Note: the PDK is modified. The flow below ran on ASAP7 with modified .lib files, in which the cells' delays, pin capacitances and power were randomly rescaled. The results are therefore not those of the original ASAP7. The other PDK files (.lef, .gds, wire RC) are unchanged.

<file path="config.mk">
export PLATFORM = asap7
export DESIGN_NAME = icache_assoc
export DESIGN_NICKNAME = d
export VERILOG_FILES = /design/src/rtl/icache_assoc.sv
export SDC_FILE = /design/constraint.sdc
export NUM_CORES = 1
export LEC_CHECK = 0
export BUFFER_PORTS_ARGS = -buffer_cell BUFx4_ASAP7_75t_R
export CORE_UTILIZATION = 40
export CORNER = WC
export DETAILED_ROUTE_END_ITERATION = 7
export PLACE_DENSITY = 0.54
export SLEW_MARGIN = 20
export SYNTH_ARGS = -nofsm -noshare
export SYNTH_HDL_FRONTEND = slang
export SYNTH_SLANG_ARGS = --single-unit
export WC_NLDM_LIB_FILES = /design/modified/asap7sc7p5t_AO_RVT_SS_nldm_211120.lib /design/modified/asap7sc7p5t_INVBUF_RVT_SS_nldm_220122.lib /design/modified/asap7sc7p5t_OA_RVT_SS_nldm_211120.lib /design/modified/asap7sc7p5t_SIMPLE_RVT_SS_nldm_211120.lib /design/modified/asap7sc7p5t_SEQ_RVT_SS_nldm_220123.lib
</file>
<file path="constraint.sdc">
# times in ps, capacitances in fF
create_clock -name CLK -period 925 [get_ports CLK]
set_clock_uncertainty 10 [all_clocks]
set_input_delay 185 -clock CLK [delete_from_list [all_inputs] [get_ports CLK]]
set_output_delay 185 -clock CLK [all_outputs]
set_load 1 [all_outputs]
</file>
<file path="src/rtl/icache_assoc.sv">
// Purpose : N-way set-associative instruction cache with multi-word blocks and round-robin replacement.
// Latency : hits are combinational (same cycle); a miss costs WORDS memory transfers plus one commit cycle.
// Backpr. : memory stalls the fill through iwait; the datapath holds imemREN until ihit is returned.
//
// Ports:
//   CLK, RST          clock, asynchronous active-high reset
//   flush             invalidate every line (aborts an in-flight fill)
//   imemREN/imemaddr  fetch request and byte address (bits [1:0] ignored)
//   ihit/imemload     hit strobe and instruction word (0 when no hit)
//   iREN/iaddr        memory read request and word-aligned address
//   iwait/iload       memory busy and read data
//   hit_count/miss_count  performance counters, present only when ICACHE_STATS_EN is defined
module icache_assoc #(
    parameter int SETS  = 8,
    parameter int WAYS  = 2,
    parameter int WORDS = 2
) (
    input  logic        CLK,
    input  logic        RST,
    input  logic        flush,
    input  logic        imemREN,
    input  logic [31:0] imemaddr,
    output logic        ihit,
    output logic [31:0] imemload,
    output logic        iREN,
    output logic [31:0] iaddr,
    input  logic        iwait,
    input  logic [31:0] iload
`ifdef ICACHE_STATS_EN
    ,
    output logic [31:0] hit_count,
    output logic [31:0] miss_count
`endif
);

    localparam int OFF_W = $clog2(WORDS);
    localparam int IDX_W = $clog2(SETS);
    localparam int TAG_W = 30 - OFF_W - IDX_W;
    localparam int OW    = (OFF_W > 0) ? OFF_W : 1;
    localparam int WW    = (WAYS > 1) ? $clog2(WAYS) : 1;
    localparam logic [31:0] BLK_MASK = ~(32'(WORDS * 4) - 32'd1);

    typedef enum logic [1:0] {IDLE, FILL, COMMIT} state_t;

    state_t state, state_nxt;

    logic [WAYS-1:0]  valid [SETS];
    logic [WW-1:0]    vptr  [SETS];
    logic [TAG_W-1:0] tags  [SETS][WAYS];
    logic [31:0]      data  [SETS][WAYS][WORDS];

    // Request decode
    logic [OW-1:0]    req_off;
    logic [IDX_W-1:0] req_idx;
    logic [TAG_W-1:0] req_tag;
    logic             unused_addr_bits;

    assign req_idx = imemaddr[2+OFF_W +: IDX_W];
    assign req_tag = imemaddr[31 -: TAG_W];
    assign unused_addr_bits = ^imemaddr[1:0];

    generate
        if (WORDS > 1) begin : g_off
            assign req_off = imemaddr[2 +: OFF_W];
        end else begin : g_no_off
            assign req_off = '0;
        end
    endgenerate

    // Fill context, captured when a miss leaves IDLE
    logic [31:0]      fill_base;
    logic [IDX_W-1:0] fill_idx;
    logic [TAG_W-1:0] fill_tag;
    logic [WW-1:0]    fill_way;
    logic [OW-1:0]    cnt;
    logic             cnt_last;
    logic             start_fill;

    assign cnt_last   = (cnt == OW'(WORDS - 1));
    assign start_fill = (state == IDLE) && (state_nxt == FILL);

    // Tag lookup across the indexed set
    logic          hit_any;
    logic [WW-1:0] hit_way;

    always_comb begin
        hit_any = 1'b0;
        hit_way = '0;
        for (int w = 0; w < WAYS; w++) begin
            if (valid[req_idx][w] && (tags[req_idx][w] == req_tag)) begin
                hit_any = 1'b1;
                hit_way = WW'(w);
            end
        end
    end

    // Victim choice: lowest invalid way wins, else the set's round-robin pointer
    logic          has_inv;
    logic [WW-1:0] inv_way;
    logic [WW-1:0] pick_way;

    always_comb begin
        has_inv = 1'b0;
        inv_way = '0;
        for (int w = WAYS - 1; w >= 0; w--) begin
            if (!valid[req_idx][w]) begin
                has_inv = 1'b1;
                inv_way = WW'(w);
            end
        end
        pick_way = has_inv ? inv_way : vptr[req_idx];
    end

    // FSM: state register
    always_ff @(posedge CLK or posedge RST) begin
        if (RST) begin
            state <= IDLE;
        end else begin
            state <= state_nxt;
        end
    end

    // FSM: next state. Flush takes priority over starting a fill.
    always_comb begin
        state_nxt = state;
        case (state)
            IDLE:    if (!flush && imemREN && !hit_any) state_nxt = FILL;
            FILL: begin
                if (flush)                  state_nxt = IDLE;
                else if (!iwait && cnt_last) state_nxt = COMMIT;
            end
            COMMIT:  state_nxt = IDLE;
            default: state_nxt = IDLE;
        endcase
    end

    // FSM: outputs
    always_comb begin
        ihit     = 1'b0;
        imemload = '0;
        iREN     = 1'b0;
        iaddr    = '0;
        case (state)
            IDLE: begin
                if (imemREN && hit_any && !flush) begin
                    ihit     = 1'b1;
                    imemload = data[req_idx][hit_way][req_off];
                end
            end
            FILL: begin
                iREN  = 1'b1;
                // Base is block aligned, so OR-ing the word offset never carries out of the block
                iaddr = fill_base | {30'(cnt), 2'b00};
            end
            default: ;
        endcase
    end

    // Fill context and word counter
    always_ff @(posedge CLK or posedge RST) begin
        if (RST) begin
            fill_base <= '0;
            fill_idx  <= '0;
            fill_tag  <= '0;
            fill_way  <= '0;
            cnt       <= '0;
        end else if (start_fill) begin
            fill_base <= imemaddr & BLK_MASK;
            fill_idx  <= req_idx;
            fill_tag  <= req_tag;
            fill_way  <= pick_way;
            cnt       <= '0;
        end else if ((state == FILL) && !iwait && !cnt_last) begin
            cnt <= cnt + 1'b1;
        end
    end

    // Valid bits and victim pointers; the line only becomes valid in COMMIT
    always_ff @(posedge CLK or posedge RST) begin
        if (RST) begin
            for (int s = 0; s < SETS; s++) begin
                valid[s] <= '0;
                vptr[s]  <= '0;
            end
        end else if (flush) begin
            for (int s = 0; s < SETS; s++) begin
                valid[s] <= '0;
            end
        end else if (state == COMMIT) begin
            valid[fill_idx][fill_way] <= 1'b1;
            vptr[fill_idx]            <= (WAYS == 1) ? '0 : fill_way + 1'b1;
        end
    end

    // Tag and data arrays carry no reset; valid bits guard them
    always_ff @(posedge CLK) begin
        if ((state == FILL) && !iwait && !flush) begin
            data[fill_idx][fill_way][cnt] <= iload;
        end
        if (state == COMMIT) begin
            tags[fill_idx][fill_way] <= fill_tag;
        end
    end

`ifdef ICACHE_STATS_EN
    always_ff @(posedge CLK or posedge RST) begin
        if (RST) begin
            hit_count  <= '0;
            miss_count <= '0;
        end else begin
            if (ihit)       hit_count  <= hit_count + 32'd1;
            if (start_fill) miss_count <= miss_count + 32'd1;
        end
    end
`endif

endmodule

</file>
<file path="asap7_excerpts/config.mk">
# Some lines of asap7/config.mk
# The design's config.mk overrides what is set with ?=.
export DONT_USE_CELLS          = *x1p*_ASAP7* *xp*_ASAP7*
export DONT_USE_CELLS          += SDF* ICG*
export IO_PLACER_H             ?= M4
export IO_PLACER_V             ?= M5
export MIN_ROUTING_LAYER       ?= M2
export MIN_CLK_ROUTING_LAYER   ?= M4
export MAX_ROUTING_LAYER       ?= M7
</file>
<file path="asap7_excerpts/tech.lef">
# Some lines of asap7/lef/asap7_tech_1x_201209.lef
LAYER M2
  TYPE ROUTING ;
  DIRECTION HORIZONTAL ;
  WIDTH 0.018 ;
  PITCH 0.045 0.036 ;
END M2
LAYER M3
  TYPE ROUTING ;
  DIRECTION VERTICAL ;
  PITCH 0.036 ;
  WIDTH 0.018 ;
END M3
LAYER M4
  TYPE ROUTING ;
  DIRECTION HORIZONTAL ;
  PITCH 0.048 ;
  WIDTH 0.024 ;
END M4
LAYER M5
  TYPE ROUTING ;
  DIRECTION VERTICAL ;
  PITCH 0.048 ;
  WIDTH 0.024 ;
END M5
LAYER M6
  TYPE ROUTING ;
  DIRECTION HORIZONTAL ;
  PITCH 0.064 ;
  WIDTH 0.032 ;
END M6
LAYER M7
  TYPE ROUTING ;
  DIRECTION VERTICAL ;
  PITCH 0.064 ;
  WIDTH 0.032 ;
  TYPE ROUTING ;
  DIRECTION VERTICAL ;
END M7
# Some lines of asap7/lef/asap7sc7p5t_28_R_1x_220121a.lef
SITE asap7sc7p5t
  CLASS CORE ;
  SIZE 0.054 BY 0.270 ;
END asap7sc7p5t
</file>
<file path="asap7_excerpts/setRC.tcl">
# Some lines of asap7/setRC.tcl
# kohm/um and fF/um, for estimates until the routed wires are extracted.
set_layer_rc -layer M2 -resistance 4.62311E-02 -capacitance 1.84542E-01
set_layer_rc -layer M3 -resistance 3.63251E-02 -capacitance 1.53955E-01
set_layer_rc -layer M4 -resistance 2.03083E-02 -capacitance 1.89434E-01
set_layer_rc -layer M5 -resistance 1.93005E-02 -capacitance 1.71593E-01
set_layer_rc -layer M6 -resistance 1.18619E-02 -capacitance 1.76146E-01
set_layer_rc -layer M7 -resistance 1.25311E-02 -capacitance 1.47030E-01
set_wire_rc -signal -resistance 3.23151E-02 -capacitance 1.73323E-01
set_wire_rc -clock -resistance 5.13971E-02 -capacitance 1.44549E-01
</file>
<file path="asap7_excerpts/modified/cells.lib">
/* Modified .lib (not the original ASAP7 values) */
/* An excerpt, not the whole library; the values are the modified ones that the flow read. Cells:
   for some kinds of gate, the type with the most total area after synthesis of the first run. It
   also covers part of the worst setup path after layout of the first run. Some of that path's arcs
   have their delay table, with only the index points near the path's slews and loads. Of an arc's
   conditions, only those that set its delay on the path are kept. Further tables are examples, with
   their first few index points only. All files have the units and conditions of the first.
   Everything else is left out. */
/* /design/modified/asap7sc7p5t_AO_RVT_SS_nldm_211120.lib (modified) */
library (asap7sc7p5t_AO_RVT_SS_nldm_211120) {
  delay_model : table_lookup;
  capacitive_load_unit (1,ff);
  leakage_power_unit : "1pW";
  time_unit : "1ps";
  voltage_unit : "1V";
  input_threshold_pct_fall : 50;
  input_threshold_pct_rise : 50;
  nom_voltage : 0.63;
  output_threshold_pct_fall : 50;
  output_threshold_pct_rise : 50;
  slew_lower_threshold_pct_fall : 10;
  slew_lower_threshold_pct_rise : 10;
  slew_upper_threshold_pct_fall : 90;
  slew_upper_threshold_pct_rise : 90;
  lu_table_template (delay_template_7x7_x1) {
    variable_1 : input_net_transition;
    variable_2 : total_output_net_capacitance;
  }
  power_lut_template (power_template_7x7_x1) {
    variable_1 : input_transition_time;
    variable_2 : total_output_net_capacitance;
  }
  cell (AO21x1_ASAP7_75t_R) {
    area : 0.08748;
    leakage_power () {
      value : 1675.35;
    }
    pin (Y) {
      direction : output;
      function : "(A1 * A2) + (B)";
      timing () {
        related_pin : "A1";
        timing_sense : positive_unate;
        timing_type : combinational;
        cell_rise (delay_template_7x7_x1) {
          index_1 ("5, 10");
          index_2 ("0.72, 1.44, 2.88");
          values ( \
            "22.8133, 27.6678, 36.6117", \
            "23.9807, 28.8381, 37.7807" \
          );
        }
      }
      internal_power () {
        related_pin : "B";
        when : "(!A1 * !A2)";
        rise_power (power_template_7x7_x1) {
          index_1 ("5, 10, 20");
          index_2 ("0.72, 1.44, 2.88");
          values ( \
            "0.104035, 0.107448, 0.110056", \
            "0.101021, 0.104566, 0.107421", \
            "0.0954807, 0.0986172, 0.102169" \
          );
        }
      }
    }
    pin (A1) {
      direction : input;
      capacitance : 0.380734;
    }
    pin (A2) {
      direction : input;
      capacitance : 0.390906;
    }
    pin (B) {
      direction : input;
      capacitance : 0.391564;
    }
  }
}
/* /design/modified/asap7sc7p5t_INVBUF_RVT_SS_nldm_220122.lib (modified) */
library (asap7sc7p5t_INVBUF_RVT_SS_nldm_211120) {
  lu_table_template (delay_template_7x7_x1) {
    variable_1 : input_net_transition;
    variable_2 : total_output_net_capacitance;
  }
  power_lut_template (power_template_7x7_x1) {
    variable_1 : input_transition_time;
    variable_2 : total_output_net_capacitance;
  }
  cell (BUFx16f_ASAP7_75t_R) {
    area : 0.32076;
    pin (Y) {
      direction : output;
      function : "A";
      timing () {
        related_pin : "A";
        timing_sense : positive_unate;
        timing_type : combinational;
        cell_rise (delay_template_7x7_x1) {
          index_1 ("5, 10");
          index_2 ("11.52, 23.04");
          values ( \
            "28.1256, 34.2146", \
            "29.9945, 36.094" \
          );
        }
      }
    }
    pin (A) {
      direction : input;
      capacitance : 1.76272;
    }
  }
  cell (BUFx2_ASAP7_75t_R) {
    area : 0.0729;
    leakage_power () {
      value : 2659.12;
    }
    pin (Y) {
      direction : output;
      function : "A";
      internal_power () {
        related_pin : "A";
        rise_power (power_template_7x7_x1) {
          index_1 ("5, 10");
          index_2 ("1.44, 2.88");
          values ( \
            "0.175276, 0.183259", \
            "0.172852, 0.180568" \
          );
        }
      }
    }
    pin (A) {
      direction : input;
      capacitance : 0.410265;
    }
  }
  cell (INVx1_ASAP7_75t_R) {
    area : 0.04374;
    leakage_power () {
      value : 601.084;
    }
    pin (Y) {
      direction : output;
      function : "!A";
      timing () {
        related_pin : "A";
        timing_sense : negative_unate;
        timing_type : combinational;
        cell_rise (delay_template_7x7_x1) {
          index_1 ("5, 10, 20");
          index_2 ("0.72, 1.44, 2.88");
          values ( \
            "7.45202, 10.9675, 17.909", \
            "8.77913, 12.3188, 19.2683", \
            "11.4075, 15.0216, 21.9867" \
          );
        }
      }
    }
    pin (A) {
      direction : input;
      capacitance : 0.590341;
    }
  }
}
/* /design/modified/asap7sc7p5t_OA_RVT_SS_nldm_211120.lib (modified) */
library (asap7sc7p5t_OA_RVT_SS_nldm_211120) {
  lu_table_template (delay_template_7x7_x1) {
    variable_1 : input_net_transition;
    variable_2 : total_output_net_capacitance;
  }
  cell (OA211x2_ASAP7_75t_R) {
    area : 0.11664;
    leakage_power () {
      value : 3883.37;
    }
    pin (Y) {
      direction : output;
      function : "(A1 * B * C) + (A2 * B * C)";
      timing () {
        related_pin : "B";
        timing_sense : positive_unate;
        timing_type : combinational;
        when : "(A1 * A2 * C)";
        cell_fall (delay_template_7x7_x1) {
          index_1 ("10, 20");
          index_2 ("1.44, 2.88");
          values ( \
            "53.8252, 59.9883", \
            "56.9958, 63.1563" \
          );
        }
      }
      timing () {
        related_pin : "C";
        timing_sense : positive_unate;
        timing_type : combinational;
        when : "(A1 * A2 * B)";
        cell_fall (delay_template_7x7_x1) {
          index_1 ("10, 20");
          index_2 ("1.44, 2.88, 5.76");
          values ( \
            "56.3203, 62.5392, 72.2945", \
            "59.6532, 65.8824, 75.5897" \
          );
        }
      }
    }
    pin (A1) {
      direction : input;
      capacitance : 0.466094;
    }
    pin (A2) {
      direction : input;
      capacitance : 0.495845;
    }
    pin (B) {
      direction : input;
      capacitance : 0.37589;
    }
    pin (C) {
      direction : input;
      capacitance : 0.386411;
    }
  }
}
/* /design/modified/asap7sc7p5t_SIMPLE_RVT_SS_nldm_211120.lib (modified) */
library (asap7sc7p5t_SIMPLE_RVT_SS_nldm_211120) {
  lu_table_template (delay_template_7x7_x1) {
    variable_1 : input_net_transition;
    variable_2 : total_output_net_capacitance;
  }
  cell (AND3x1_ASAP7_75t_R) {
    area : 0.08748;
    leakage_power () {
      value : 2563.26;
    }
    pin (Y) {
      direction : output;
      function : "(A * B * C)";
      timing () {
        related_pin : "C";
        timing_sense : positive_unate;
        timing_type : combinational;
        cell_fall (delay_template_7x7_x1) {
          index_1 ("10, 20, 40, 80");
          index_2 ("0.72, 1.44, 2.88");
          values ( \
            "16.0234, 18.75, 23.6862", \
            "18.4637, 21.1863, 26.1351", \
            "22.8379, 25.5811, 30.5409", \
            "28.827, 31.7513, 36.8515" \
          );
        }
      }
    }
    pin (A) {
      direction : input;
      capacitance : 0.554155;
    }
    pin (B) {
      direction : input;
      capacitance : 0.516244;
    }
    pin (C) {
      direction : input;
      capacitance : 0.515446;
    }
  }
  cell (NAND2x1_ASAP7_75t_R) {
    area : 0.08748;
    leakage_power () {
      value : 1142.29;
    }
    pin (Y) {
      direction : output;
      function : "(!A) + (!B)";
      timing () {
        related_pin : "A";
        timing_sense : negative_unate;
        timing_type : combinational;
        cell_fall (delay_template_7x7_x1) {
          index_1 ("40, 80, 160");
          index_2 ("0.72, 1.44");
          values ( \
            "14.2945, 17.495", \
            "18.194, 22.4218", \
            "22.5182, 28.5773" \
          );
        }
      }
    }
    pin (A) {
      direction : input;
      capacitance : 0.795413;
    }
    pin (B) {
      direction : input;
      capacitance : 0.795022;
    }
  }
  cell (NOR2x1_ASAP7_75t_R) {
    area : 0.08748;
    leakage_power () {
      value : 1217.28;
    }
    pin (Y) {
      direction : output;
      function : "(!A * !B)";
      timing () {
        related_pin : "A";
        timing_sense : negative_unate;
        timing_type : combinational;
        cell_rise (delay_template_7x7_x1) {
          index_1 ("5, 10, 20");
          index_2 ("0.72, 1.44");
          values ( \
            "12.4108, 16.5494", \
            "13.8634, 18.0326", \
            "16.378, 20.5784" \
          );
        }
      }
    }
    pin (A) {
      direction : input;
      capacitance : 0.799174;
    }
    pin (B) {
      direction : input;
      capacitance : 0.812306;
    }
  }
  cell (OR3x1_ASAP7_75t_R) {
    area : 0.08748;
    leakage_power () {
      value : 2066.99;
    }
    pin (Y) {
      direction : output;
      function : "(A) + (B) + (C)";
      timing () {
        related_pin : "B";
        timing_sense : positive_unate;
        timing_type : combinational;
        cell_fall (delay_template_7x7_x1) {
          index_1 ("10, 20");
          index_2 ("0.72, 1.44, 2.88");
          values ( \
            "36.5548, 41.1869, 48.7666", \
            "38.3203, 42.9571, 50.541" \
          );
        }
      }
      timing () {
        related_pin : "C";
        timing_sense : positive_unate;
        timing_type : combinational;
        cell_fall (delay_template_7x7_x1) {
          index_1 ("10, 20, 40");
          index_2 ("0.72, 1.44");
          values ( \
            "37.1979, 41.8427", \
            "38.8834, 43.5211", \
            "41.9677, 46.5998" \
          );
        }
      }
    }
    pin (A) {
      direction : input;
      capacitance : 0.406392;
    }
    pin (B) {
      direction : input;
      capacitance : 0.378068;
    }
    pin (C) {
      direction : input;
      capacitance : 0.378454;
    }
  }
  cell (TIEHIx1_ASAP7_75t_R) {
    area : 0.04374;
    leakage_power () {
      value : 1.44451;
    }
    pin (H) {
      direction : output;
      function : "1";
    }
  }
  cell (XNOR2x2_ASAP7_75t_R) {
    area : 0.16038;
    leakage_power () {
      value : 2787.97;
    }
    pin (Y) {
      direction : output;
      function : "(A * B) + (!A * !B)";
      timing () {
        related_pin : "A";
        timing_sense : positive_unate;
        timing_type : combinational;
        when : "B";
        cell_rise (delay_template_7x7_x1) {
          index_1 ("5, 10");
          index_2 ("1.44, 2.88");
          values ( \
            "34.4817, 40.8453", \
            "35.9127, 42.2786" \
          );
        }
      }
    }
    pin (A) {
      direction : input;
      capacitance : 0.721753;
    }
    pin (B) {
      direction : input;
      capacitance : 0.687033;
    }
  }
}
/* /design/modified/asap7sc7p5t_SEQ_RVT_SS_nldm_220123.lib (modified) */
library (asap7sc7p5t_SEQ_RVT_SS_nldm_220123) {
  lu_table_template (delay_template_7x7) {
    variable_1 : input_net_transition;
    variable_2 : total_output_net_capacitance;
  }
  power_lut_template (passive_power_template_7x1) {
    variable_1 : input_transition_time;
  }
  cell (DFFHQNx1_ASAP7_75t_R) {
    area : 0.2916;
    leakage_power () {
      value : 5698.31;
    }
    pin (QN) {
      direction : output;
      function : "IQN";
      timing () {
        related_pin : "CLK";
        timing_sense : non_unate;
        timing_type : rising_edge;
        cell_rise (delay_template_7x7) {
          index_1 ("5, 10");
          index_2 ("0.72, 1.44, 2.88");
          values ( \
            "52.3591, 58.1664, 67.6756", \
            "53.7324, 59.5357, 69.0494" \
          );
        }
      }
    }
    pin (CLK) {
      direction : input;
      capacitance : 0.464504;
      internal_power () {
        when : "(!D * !QN)";
        fall_power (passive_power_template_7x1) {
          index_1 ("5, 10");
          values ( \
            "0.789778, 0.786098" \
          );
        }
      }
    }
    pin (D) {
      direction : input;
      capacitance : 0.545715;
    }
    ff (IQN,IQNN) {
      clocked_on : "CLK";
      next_state : "!D";
    }
  }
}
</file>
Results with the modified .lib:
[Cells and area after synthesis of the first run, for the excerpt's cell types]
Instances and area
  DFFHQNx1: number 1440, area 419.904 um^2
  BUFx2: number 1707, area 124.440 um^2
  AO21x1: number 1235, area 108.038 um^2
  NOR2x1: number 1098, area 96.053 um^2
  NAND2x1: number 895, area 78.295 um^2
  OA211x2: number 649, area 75.699 um^2
  OR3x1: number 465, area 40.678 um^2
  INVx1: number 746, area 32.630 um^2
  AND3x1: number 148, area 12.947 um^2
  XNOR2x2: number 13, area 2.085 um^2
  TIEHIx1: number 1, area 0.044 um^2
  other types (28): number 952, area 114.745 um^2
  total: number 9349, area 1105.558 um^2

[Cell delays on the worst setup path of the routed design of the first run]
Loads are pin plus wire capacitance. Wire resistance can move a delay away from a plain table lookup.
Launch
  kind: input-to-output
  arrival at the input port: 185.0 ps
Arcs
  BUFx16f: pins A to Y, edges rise to rise, wire delay to the input 0.3 ps, slew at the input 1.0 ps, load capacitance 18.77 fF, arc delay 27.3 ps, output arrival 212.6 ps
  BUFx12f: pins A to Y, edges rise to rise, wire delay to the input 9.3 ps, slew at the input 41.6 ps, load capacitance 29.90 fF, arc delay 47.2 ps, output arrival 269.1 ps
  BUFx6f: pins A to Y, edges rise to rise, wire delay to the input 6.9 ps, slew at the input 55.1 ps, load capacitance 39.00 fF, arc delay 66.3 ps, output arrival 342.3 ps
  BUFx8: pins A to Y, edges rise to rise, wire delay to the input 35.3 ps, slew at the input 156.8 ps, load capacitance 46.73 fF, arc delay 108.2 ps, output arrival 485.8 ps
  NAND2x1: pins A to Y, edges rise to fall, wire delay to the input 29.0 ps, slew at the input 141.2 ps, load capacitance 0.42 fF, arc delay 19.1 ps, output arrival 533.9 ps
  OA211x2: pins B to Y, edges fall to fall, wire delay to the input 0.0 ps, slew at the input 19.3 ps, load capacitance 0.54 fF, arc delay 52.9 ps, output arrival 586.9 ps
  OR3x1: pins C to Y, edges fall to fall, wire delay to the input 0.0 ps, slew at the input 23.8 ps, load capacitance 1.12 fF, arc delay 41.9 ps, output arrival 628.9 ps
  AND3x1: pins C to Y, edges fall to fall, wire delay to the input 0.2 ps, slew at the input 21.4 ps, load capacitance 0.81 fF, arc delay 19.1 ps, output arrival 648.2 ps
  OR3x1: pins B to Y, edges fall to fall, wire delay to the input 0.1 ps, slew at the input 10.3 ps, load capacitance 0.44 fF, arc delay 34.8 ps, output arrival 683.0 ps
  OA211x2: pins C to Y, edges fall to fall, wire delay to the input 0.0 ps, slew at the input 13.2 ps, load capacitance 1.06 fF, arc delay 55.7 ps, output arrival 738.8 ps
  BUFx6f: pins A to Y, edges fall to fall, wire delay to the input 0.1 ps, slew at the input 21.9 ps, load capacitance 2.21 fF, arc delay 30.3 ps, output arrival 769.2 ps
End of the path
  arrival: 769.9 ps
  data required time: 730.0 ps
  slack: -39.9 ps

Results with the modified .lib:
==> flow_summary.json, run 1 <==
{
  "netlist.area_leader.share_pct": 38.0,
  "synth_most_common_cell": "BUFx2",
  "async_flop_share_pct": 3.81,
  "avgSynthCellArea_um2": 0.118,
  "cp_max_fo": 61,
  "dieArea_um2": 2980,
  "die_x_um": 54.6,
  "path_clk_slew_ps": 20,
  "row_count": 194,
  "multi_input_area_um2": 496,
  "p_int_w": 0.00598,
  "crit_chain": "BUFx16f -> BUFx12f -> BUFx6f -> BUFx8 -> NAND2x1 -> OA211x2 -> OR3x1 -> AND3x1 -> OR3x1 -> OA211x2 -> BUFx6f",
  "ant_nets": 0,
  "end_kind": "output port",
  "syn_area_um2": 1110,
  "max_stage_delay_ps": 108,
  "synth_cell_types": 39,
  "utilization_pct": 40.1,
  "syn-instance-count": 9349,
  "grt_usage_pct": 10.4,
  "dr.first_iter.drc_count": 1541,
  "synth_ff_type": "DFFHQNx1",
  "p_sw_w": 0.00122,
  "drive_gt1_share_pct": 22.9,
  "synth_area_leaders": "DFFHQNx1 (38%), BUFx2 (11%), AO21x1 (9.8%), NOR2x1 (8.7%), NAND2x1 (7.1%)",
  "seq_area_frac_synth_pct": 39.9,
  "clockBufferDepth": 3,
  "cts_tree": "built",
  "initial_utilization_pct": 40.2,
  "clock_latency_ps": 148,
  "dr_wl_m4_mm": 2.17,
  "synth-seq-cells": 1497,
  "cp.required_ps": 730,
  "slew_violations": 0,
  "synthToLayoutAreaGrowth_pct": -0.102,
  "max_freq_mhz": 1040,
  "num_antenna_cells": 0,
  "grt_pass1_vias": 60900,
  "fin_nets": 8169,
  "p_per_area_nw_per_um2": 6540,
  "cts_root_buf": "BUFx16f",
  "wire_per_inst_um": 3.06,
  "p_comb_share_pct": 16.4,
  "numCtsBuffers": 108,
  "critPathSlowestCell": "BUFx8",
  "drcViolationCount": 0,
  "viasPerCell": 8.16,
  "rsz0062_at_grt": "true",
  "critPathTopFamily": "buffers and inverters",
  "gp_congestion": 0.556,
  "register_area_um2": 442,
  "die_h_um": 54.6,
  "outcome": "complete, but fails checks",
  "yosysWarnings": 1,
  "coreArea_um2": 2750,
  "cts_max_level": 3,
  "layout.cells.non_filler": 8775,
  "relSlewSlack_pct": 17.0,
  "gr-total-overflow": 0,
  "grt_max_degree": 98,
  "hold_path_class": "flop to flop",
  "p_leak_nw": 20600,
  "startpoint_type": "input port",
  "crit_buf_inv": 5,
  "finalCritPeriodShare_pct": 104,
  "place_inst": 8538,
  "swShare_pct": 16.9,
  "yosysTopAreaCell": "DFFHQNx1",
  "grt_pass1_wl_mm": 38.2,
  "cp.arrival_ps": 770,
  "tightest_slew_ps": 266,
  "violations": "negative setup slack",
  "power_frac_seq_pct": 55.5,
  "io_buffers": 130,
  "synth_top_cells_by_count": "BUFx2 (1,707), DFFHQNx1 (1,440), AO21x1 (1,235)",
  "clock-sinks": 1497,
  "maxCapViolCount": 0,
  "dr.pass1.iters": 4,
  "route.m3.wl_mm": 12.6,
  "path_class": "input port to output port",
  "dp_hpwl_mm": 15.6,
  "setup_ws_ps": -39.9,
  "power_frac_clock_pct": 28.1,
  "timing_hold_violations_final": 0,
  "fill_cells": 12900,
  "min_period_ps": 965,
  "setup_viol": 32,
  "num_vias": 71600,
  "routed_wl_mm": 26.9,
  "drt-m2-wl_mm": 11.6,
  "ir_drop_v": 0.00252,
  "io_pins": 135
}
## cells by family (layout without fill, tap and decap cells)
kind of cell           Yosys count  count (layout)  share of synthesized area (%)
flip-flops                    1497            1497                           39.9
AND/OR/NAND/NOR               2746            2746                           21.9
XOR/XNOR                        13              13                          0.189
other                            2              59                        0.00791
buffers and inverters         2567            1352                           15.2
AO/OA/AOI/OAI                 2524            2524                           22.8
## worst paths after layout
kind                              from      endpoint  slack, ps  cells after the start
max in group asynchronous          RST      valid[8]        634                      3
min in group asynchronous          RST   fill_tag[4]         87                      2
max reg2reg                tags[2][18]   fill_idx[0]        276                     12
min reg2reg                  valid[12]     valid[12]         53                      1
min                          valid[12]     valid[12]         53                      1
max                        imemaddr[4]  imemload[18]        -40                     11
## flip-flops by register name, indices dropped and copies added (netlist names), 2 cells and up
name / count
data: 1024
tags: 416
fill_tag: 26
valid: 16
vptr: 8
fill_idx: 2
state: 2
## power groups by stage
stage / Clock, W / Combinational, W / Sequential (W)
after floorplan: 0 / 0.00140 / 0.00407
after global placement: 0 / 0.00116 / 0.00409
after detailed placement: 0 / 0.00117 / 0.00410
after CTS: 0.00204 / 0.00118 / 0.00401
after global routing: 0.00209 / 0.00124 / 0.00403
final: 0.00203 / 0.00119 / 0.00401
## through the flow
stage	setup TNS (ps)	worst slack (ps)	power [W]	hold slack, ps	instance area [um2]
after detailed placement	-3162	-108	0.00526	54.9	1030
after floorplan	0	37.6	0.00548	49.0	1110
after CTS	-860	-35.5	0.00723	55.0	1100
final	-859	-39.9	0.00722	53.2	1100
after global placement	-3242	-110	0.00525	52.1	1030
after global routing	-1220	-47.4	0.00736	56.2	1100
## metal layers
metal | vias up | track usage (%) | share of wire, %
M7 | - | 0 | 0.011
M6 | 2 | 0 | 0.041
M5 | 6 | 1.33 | 1.7
M4 | 322 | 2.03 | 8.1
M3 | 3576 | 20.8 | 47
M2 | 40700 | 26.6 | 43
M1 | 27000 | - | -
## repair_timing
action | in CTS | in global routing
gates cloned | 7 | 0
pin swaps | 38 | 20
setup buffers | 14 | 2
hold buffers | 0 | 0
gates resized for setup | 118 | 21
setup endpoints to repair | 33 | 33
## cell usage in the layout (no fill, tap or decap), drive strengths merged, types with 4 or more instances in the layout
| master | count |
|---|---|
| DFFHQN | 1440 |
| AO21 | 1235 |
| NOR2 | 1098 |
| NAND2 | 895 |
| INV | 768 |
| OA211 | 649 |
| BUF | 579 |
| OA21 | 514 |
| OR3 | 465 |
| AND3 | 148 |
| DFFASRHQN | 57 |
| TIEHI | 57 |
| OAI21 | 55 |
| OR4 | 39 |
| OR2 | 37 |
| AND2 | 37 |
| AOI21 | 26 |
| AND4 | 15 |
| AO32 | 14 |
| XNOR2 | 13 |
| AOI211 | 12 |
| OA33 | 6 |
| AOI22 | 5 |
| NAND3 | 5 |
| CKINVDC | 5 |
| AND5 | 4 |
## area by class of cell
type                            instances  area share [%]
Multi-Input combinational cell       5283            45.0
Sequential cell                      1497            40.0
Clock buffer                          175            5.37
Timing Repair Buffer                  404            4.67
Inverter                              747            2.97
Tap cell                              584            1.54
Clock inverter                         26           0.286
Tie cell                               59           0.234
No activity file was read; power rests on OpenSTA's default activity.
==> run 2, diff against run 1 <==
--- a/config.mk
+++ b/config.mk
@@ -6,6 +6,7 @@
 export NUM_CORES = 1
 export LEC_CHECK = 0
 export BUFFER_PORTS_ARGS = -buffer_cell BUFx4_ASAP7_75t_R
+export CORE_MARGIN = 0.75
 export CORE_UTILIZATION = 40
 export CORNER = WC
 export DETAILED_ROUTE_END_ITERATION = 7
Results with the modified .lib:
==> run 2 against run 1 <==
Compared with the run above:
- the flow still finishes with violations (negative setup slack)
- register-to-register slack got worse by 38 ps
- core utilization grew 0.14 points
- cell count is 0.19% higher
- critical path type unchanged
- critical endpoint is now imemload[3]
- largest cell class unchanged
- highest routed layer is now M5
==> flow_summary.json, run 2 (same netlist as run 1, synthesis figures left out) <==
{
  "gr-total-overflow": 0,
  "dr.pass1.iters": 4,
  "total_power_w": 0.00726,
  "layout_common_cells": "DFFHQNx1 (1,440), AO21x1 (1,235), NOR2x1 (1,097), NAND2x1 (895), INVx1 (743)",
  "path_clk_slew_ps": 22,
  "ant_nets": 0,
  "io_pins": 135,
  "gp_congestion": 0.562,
  "grt_pass1_wl_mm": 39.1,
  "place_ws_ps": -120,
  "largest_register_ffs": 1024,
  "p_per_area_nw_per_um2": 6550,
  "timing_hold_violations_final": 0,
  "io_buffers": 130,
  "row_count": 194,
  "numCtsBuffers": 105,
  "setup_viol": 32,
  "placed_cell_area_um2": 1030,
  "relSlewSlack_pct": 17.3,
  "min_period_ps": 978,
  "hold_path_class": "flop to flop",
  "cts_root_buf": "BUFx16f",
  "max_stage_delay_ps": 72,
  "p_leak_nw": 20700,
  "slew_violations": 0,
  "regMostFlops": "data",
  "startpoint_type": "input port",
  "drcViolationCount": 0,
  "crit_buf_inv": 6,
  "violations": "negative setup slack",
  "dp_hpwl_mm": 15.9,
  "die_x_um": 54.1,
  "outcome": "complete, but fails checks",
  "grt_max_degree": 111,
  "clockBufferDepth": 3,
  "wire_per_inst_um": 3.14,
  "path_class": "input port to output port",
  "clock_latency_ps": 144,
  "drt-m2-wl_mm": 11.7,
  "coreArea_um2": 2750,
  "tightest_slew_ps": 265,
  "num_vias": 72000,
  "cp.required_ps": 730,
  "critPathTopFamily": "compound AO/OA/AOI/OAI gates",
  "fin_nets": 8188,
  "routed_wl_mm": 27.6,
  "dr.first_iter.drc_count": 1515,
  "crit_chain": "BUFx12f -> NOR2x2 -> BUFx12f -> BUFx6f -> OA211x2 -> AO21x1 -> OA33x2 -> AND5x2 -> AND4x1 -> AND4x2 -> OA21x2 -> BUFx6f -> BUFx12f -> OA211x2 -> BUFx6f",
  "end_kind": "output port",
  "final_common_cell": "DFFHQNx1",
  "drive_gt1_share_pct": 23.1,
  "initial_utilization_pct": 40.2,
  "route.m3.wl_mm": 13.2,
  "setup_ws_ps": -52.7,
  "critPathSlowestCell": "OA211x2",
  "ctsHoldBuffers": 0,
  "cts_max_level": 3,
  "clock-sinks": 1497,
  "dr_wl_m4_mm": 2.28,
  "top_regs": "data: 1024 flops, tags: 416 flops, fill_tag: 26 flops",
  "max_freq_mhz": 1020,
  "cp.arrival_ps": 783,
  "rsz0062_at_grt": "true",
  "grt_usage_pct": 10.9,
  "dieArea_um2": 2920,
  "num_antenna_cells": 0,
  "cp_max_fo": 7,
  "ir_drop_v": 0.00350,
  "die_h_um": 54.1,
  "fin_area_um2": 1110,
  "grt_pass1_vias": 61400,
  "maxCapViolCount": 0,
  "finalCritPeriodShare_pct": 106,
  "viasPerCell": 8.19,
  "hold_ws_ps": 52.4,
  "synthToLayoutAreaGrowth_pct": 0.243,
  "cts_tree": "built"
}
==> run 2: cell count changes in the layout (fill, tap and decap cells not counted), moves of 3 or more <==
cell and change:
INVx4 +5, BUFx2 -4, BUFx24 +11, BUFx5 -10, BUFx16f -6, BUFx3 +26
BUFx4 +8, BUFx4f +3, BUFx6f -24, BUFx12f +6
==> run 2: area by class of cell <==
class | instances | area, um2
Fill cell | 13100 | 1640
Timing Repair Buffer | 426 | 54.1
Multi-Input combinational cell | 5283 | 497
Tap cell | 584 | 17.0
Inverter | 747 | 33.1
Clock buffer | 162 | 59.7
Tie cell | 59 | 2.58
Clock inverter | 34 | 3.67
Sequential cell | 1497 | 442
==> run 2: layer usage <==
metal / up-vias / track usage, % / share of wire, %
M1: 27000 / - / -
M2: 41100 / 27.7 / 42
M3: 3581 / 22.1 / 48
M4: 293 / 2.05 / 8.3
M5: 0 / 1.23 / 1.4
M6: 0 / 0 / 0
M7: - / 0 / 0
==> run 2: path summary, 6_finish.rpt <==
kind                             start           end  slack (ps)  depth (start not counted)
max                        imemaddr[3]   imemload[3]         -53                         15
min                          valid[12]     valid[12]          52                          1
max reg2reg                tags[2][18]   fill_idx[1]         238                         12
min reg2reg                  valid[12]     valid[12]          52                          1
max in group asynchronous          RST  fill_tag[15]         629                          3
min in group asynchronous          RST  fill_tag[11]          94                          2
==> run 2: through the flow <==
step	util [%]	TNS, ps	cells
CTS	40.1	-960	8773
floorplan	-	0	9406
detailed placement	37.5	-3384	8564
global route	40.3	-1545	8792
global placement	37.5	-3483	8560
finish	40.3	-1219	8792
==> run 2: report_power, final <==
group | internal, W | switching [W] | leakage, nW
sequential | 0.00377 | 0.000224 | 8670
combinational | 0.000756 | 0.000427 | 10100
clock | 0.00148 | 0.000579 | 1920
==> run 2: timing repair <==
action	4_1_cts	5_1_grt
endpoints found under the hold margin	0	0
gates resized for setup	127	20
pin swaps	33	12
endpoints found under the setup margin	33	33
cloned	6	2
setup buffers	7	4
==> run 3, diff against run 2 <==
--- a/config.mk
+++ b/config.mk
@@ -15,4 +15,5 @@
 export SYNTH_ARGS = -nofsm -noshare
 export SYNTH_HDL_FRONTEND = slang
 export SYNTH_SLANG_ARGS = --single-unit
+export TNS_END_PERCENT = 5
 export WC_NLDM_LIB_FILES = /design/modified/asap7sc7p5t_AO_RVT_SS_nldm_211120.lib /design/modified/asap7sc7p5t_INVBUF_RVT_SS_nldm_220122.lib /design/modified/asap7sc7p5t_OA_RVT_SS_nldm_211120.lib /design/modified/asap7sc7p5t_SIMPLE_RVT_SS_nldm_211120.lib /design/modified/asap7sc7p5t_SEQ_RVT_SS_nldm_220123.lib
Results with the modified .lib:
==> run 3 against run 2 <==
Compared with the run above:
- the flow still finishes with violations (negative setup slack)
- clock-buffer cell count stayed put
- combinational power hardly changed
- die area stayed put
- fmax is 0.34% lower
- final area is 0.26% lower
- sequential power hardly changed
- cell count hardly changed
- first-iteration DRC count is 2.1% higher
- non-clock buffer count is 7 lower
- global-route usage hardly changed
- routed wire length is 0.22% lower
- via count hardly changed
- critical path type unchanged
- largest power group unchanged
==> flow_summary.json, run 3 (same netlist as run 1, synthesis figures left out) <==
{
  "violations": "negative setup slack",
  "outcome": "complete, but fails checks",
  "ctsHoldBuffers": 0,
  "ant_nets": 0,
  "max_stage_delay_ps": 71,
  "power_frac_seq_pct": 55.2,
  "initial_utilization_pct": 40.2,
  "timing_hold_violations_final": 0,
  "dr.first_iter.drc_count": 1547,
  "power_frac_clock_pct": 28.4,
  "rsz0062_at_grt": "true",
  "num_antenna_cells": 0,
  "path_clk_slew_ps": 22,
  "die_x_um": 54.1,
  "place_inst": 8564,
  "grt_pass1_wl_mm": 39.1,
  "grt_pass1_vias": 61400,
  "p_comb_share_pct": 16.4,
  "fill_cells": 13100,
  "min_to": "valid[12]",
  "place_ws_ps": -120,
  "hold_path_class": "flop to flop",
  "regMostFlops": "data",
  "ff2ff_setup_slack_ps": 240,
  "p_int_w": 0.00601,
  "coreArea_um2": 2750,
  "regToRegStartpoint": "tags[2][18]",
  "numCtsBuffers": 105,
  "finalCritPeriodShare_pct": 106,
  "die_h_um": 54.1,
  "dr.pass1.iters": 4,
  "drive_gt1_share_pct": 23.0,
  "clockBufferDepth": 3,
  "setup_viol": 32,
  "dp_hpwl_mm": 15.9,
  "layout.cells.non_filler": 8785,
  "slew_violations": 0,
  "max_freq_mhz": 1020,
  "cp_max_fo": 20,
  "gr-total-overflow": 0,
  "gp_congestion": 0.562,
  "setup_ws_ps": -56.1,
  "viasPerCell": 8.20,
  "critPathSlowestCell": "OA211x2",
  "clock-sinks": 1497,
  "critPathTopFamily": "compound AO/OA/AOI/OAI gates",
  "io_buffers": 130,
  "min_period_ps": 981,
  "grt_max_degree": 111,
  "min_path_cells": 1,
  "synthToLayoutAreaGrowth_pct": -0.0161,
  "final_common_cell": "DFFHQNx1",
  "routed_wl_mm": 27.5,
  "hold_ws_ps": 52.2,
  "crit_buf_inv": 6,
  "cp.required_ps": 730,
  "top_regs": "data: 1024 flops, tags: 416 flops, fill_tag: 26 flops",
  "r2r_cells": 12,
  "cp.arrival_ps": 786,
  "io_pins": 135,
  "relSlewSlack_pct": 19.3,
  "p_per_area_nw_per_um2": 6560,
  "end_kind": "output port",
  "cts_max_level": 3,
  "startpoint_type": "input port",
  "p_leak_nw": 20600,
  "grt_usage_pct": 10.9,
  "largest_register_ffs": 1024,
  "clock_latency_ps": 148,
  "swShare_pct": 16.9,
  "num_vias": 72000,
  "path_class": "input port to output port",
  "tightest_slew_ps": 258,
  "drcViolationCount": 0,
  "layout_common_cells": "DFFHQNx1 (1,440), AO21x1 (1,235), NOR2x1 (1,097), NAND2x1 (895), INVx1 (743)",
  "row_count": 194,
  "crit_chain": "BUFx16f -> BUFx12f -> BUFx6f -> NAND2x1 -> OA211x2 -> OR3x1 -> OA21x2 -> OA211x2 -> AND4x1 -> AND4x2 -> OA21x2 -> BUFx6f -> BUFx12f -> OA211x2 -> BUFx6f",
  "cts_root_buf": "BUFx16f",
  "fin_nets": 8181,
  "p_sw_w": 0.00123,
  "ir_drop_v": 0.00350,
  "dieArea_um2": 2920,
  "maxCapViolCount": 0,
  "hp-start": "valid[12]",
  "wire_per_inst_um": 3.13,
  "cts_tree": "built",
  "reg2reg_to": "fill_idx[0]"
}
-- run 3: cell count changes in the layout (fill, tap and decap cells not counted), sizes merged --
cell     before  now
BUF         588  581
CKINVDC       5    4
INV         776  777
-- run 3: repair_timing --
action                                  CTS  global route
hold endpoints to repair                  0             0
endpoints found under the setup margin   33            33
resized for setup                        96            12
gates cloned                              6             0
setup buffers                             6             0
pin swaps                                22            11
-- run 3: final cells by class --
cell class                      count  area (um2)  share of cell area, %
Multi-Input combinational cell   5283         496                   44.9
Sequential cell                  1497         442                   39.9
Clock buffer                      162        59.7                   5.40
Timing Repair Buffer              419        51.6                   4.67
Inverter                          747        32.8                   2.97
Tap cell                          584        17.0                   1.54
Clock inverter                     34        3.67                  0.332
Tie cell                           59        2.58                  0.233
-- run 3: per-layer routing --
layer	GRT usage, %	wire, um
M7	0	0
M4	2.03	2330
M2	27.7	11700
M3	22.1	13100
M6	0	0
M5	1.24	393
-- run 3: how the worst max path moves through the flow --
| stage | start | endpoint | slack [ps] | depth (start not counted) |
|---|---|---|---|---|
| floorplan | imemaddr[3] | imemload[10] | 38 | 14 |
| global placement | imemaddr[3] | imemload[10] | -125 | 12 |
| finish | imemaddr[4] | imemload[3] | -56 | 15 |
| detailed placement | imemaddr[3] | imemload[10] | -120 | 12 |
| global route | imemaddr[3] | imemload[3] | -63 | 15 |
| CTS | imemaddr[3] | imemload[3] | -55 | 15 |
-- run 3: power groups by stage --
stage | logic [W] | registers, W | clock network [W]
floorplan | 0.00140 | 0.00407 | 0
global placement | 0.00117 | 0.00409 | 0
detailed placement | 0.00117 | 0.00410 | 0
CTS | 0.00118 | 0.00401 | 0.00207
global route | 0.00125 | 0.00403 | 0.00213
finish | 0.00119 | 0.00401 | 0.00206
-- run 3: metrics by stage --
stage,area (um2),util (%),TNS (ps),power (W)
6_report,1110,40.2,-1456,0.00726
2_1_floorplan,1110,-,0,0.00548
5_1_grt,1110,40.2,-1764,0.00740
3_3_place_gp,1030,37.5,-3483,0.00526
3_5_place_dp,1030,37.5,-3384,0.00527
4_1_cts,1100,40.0,-1519,0.00726
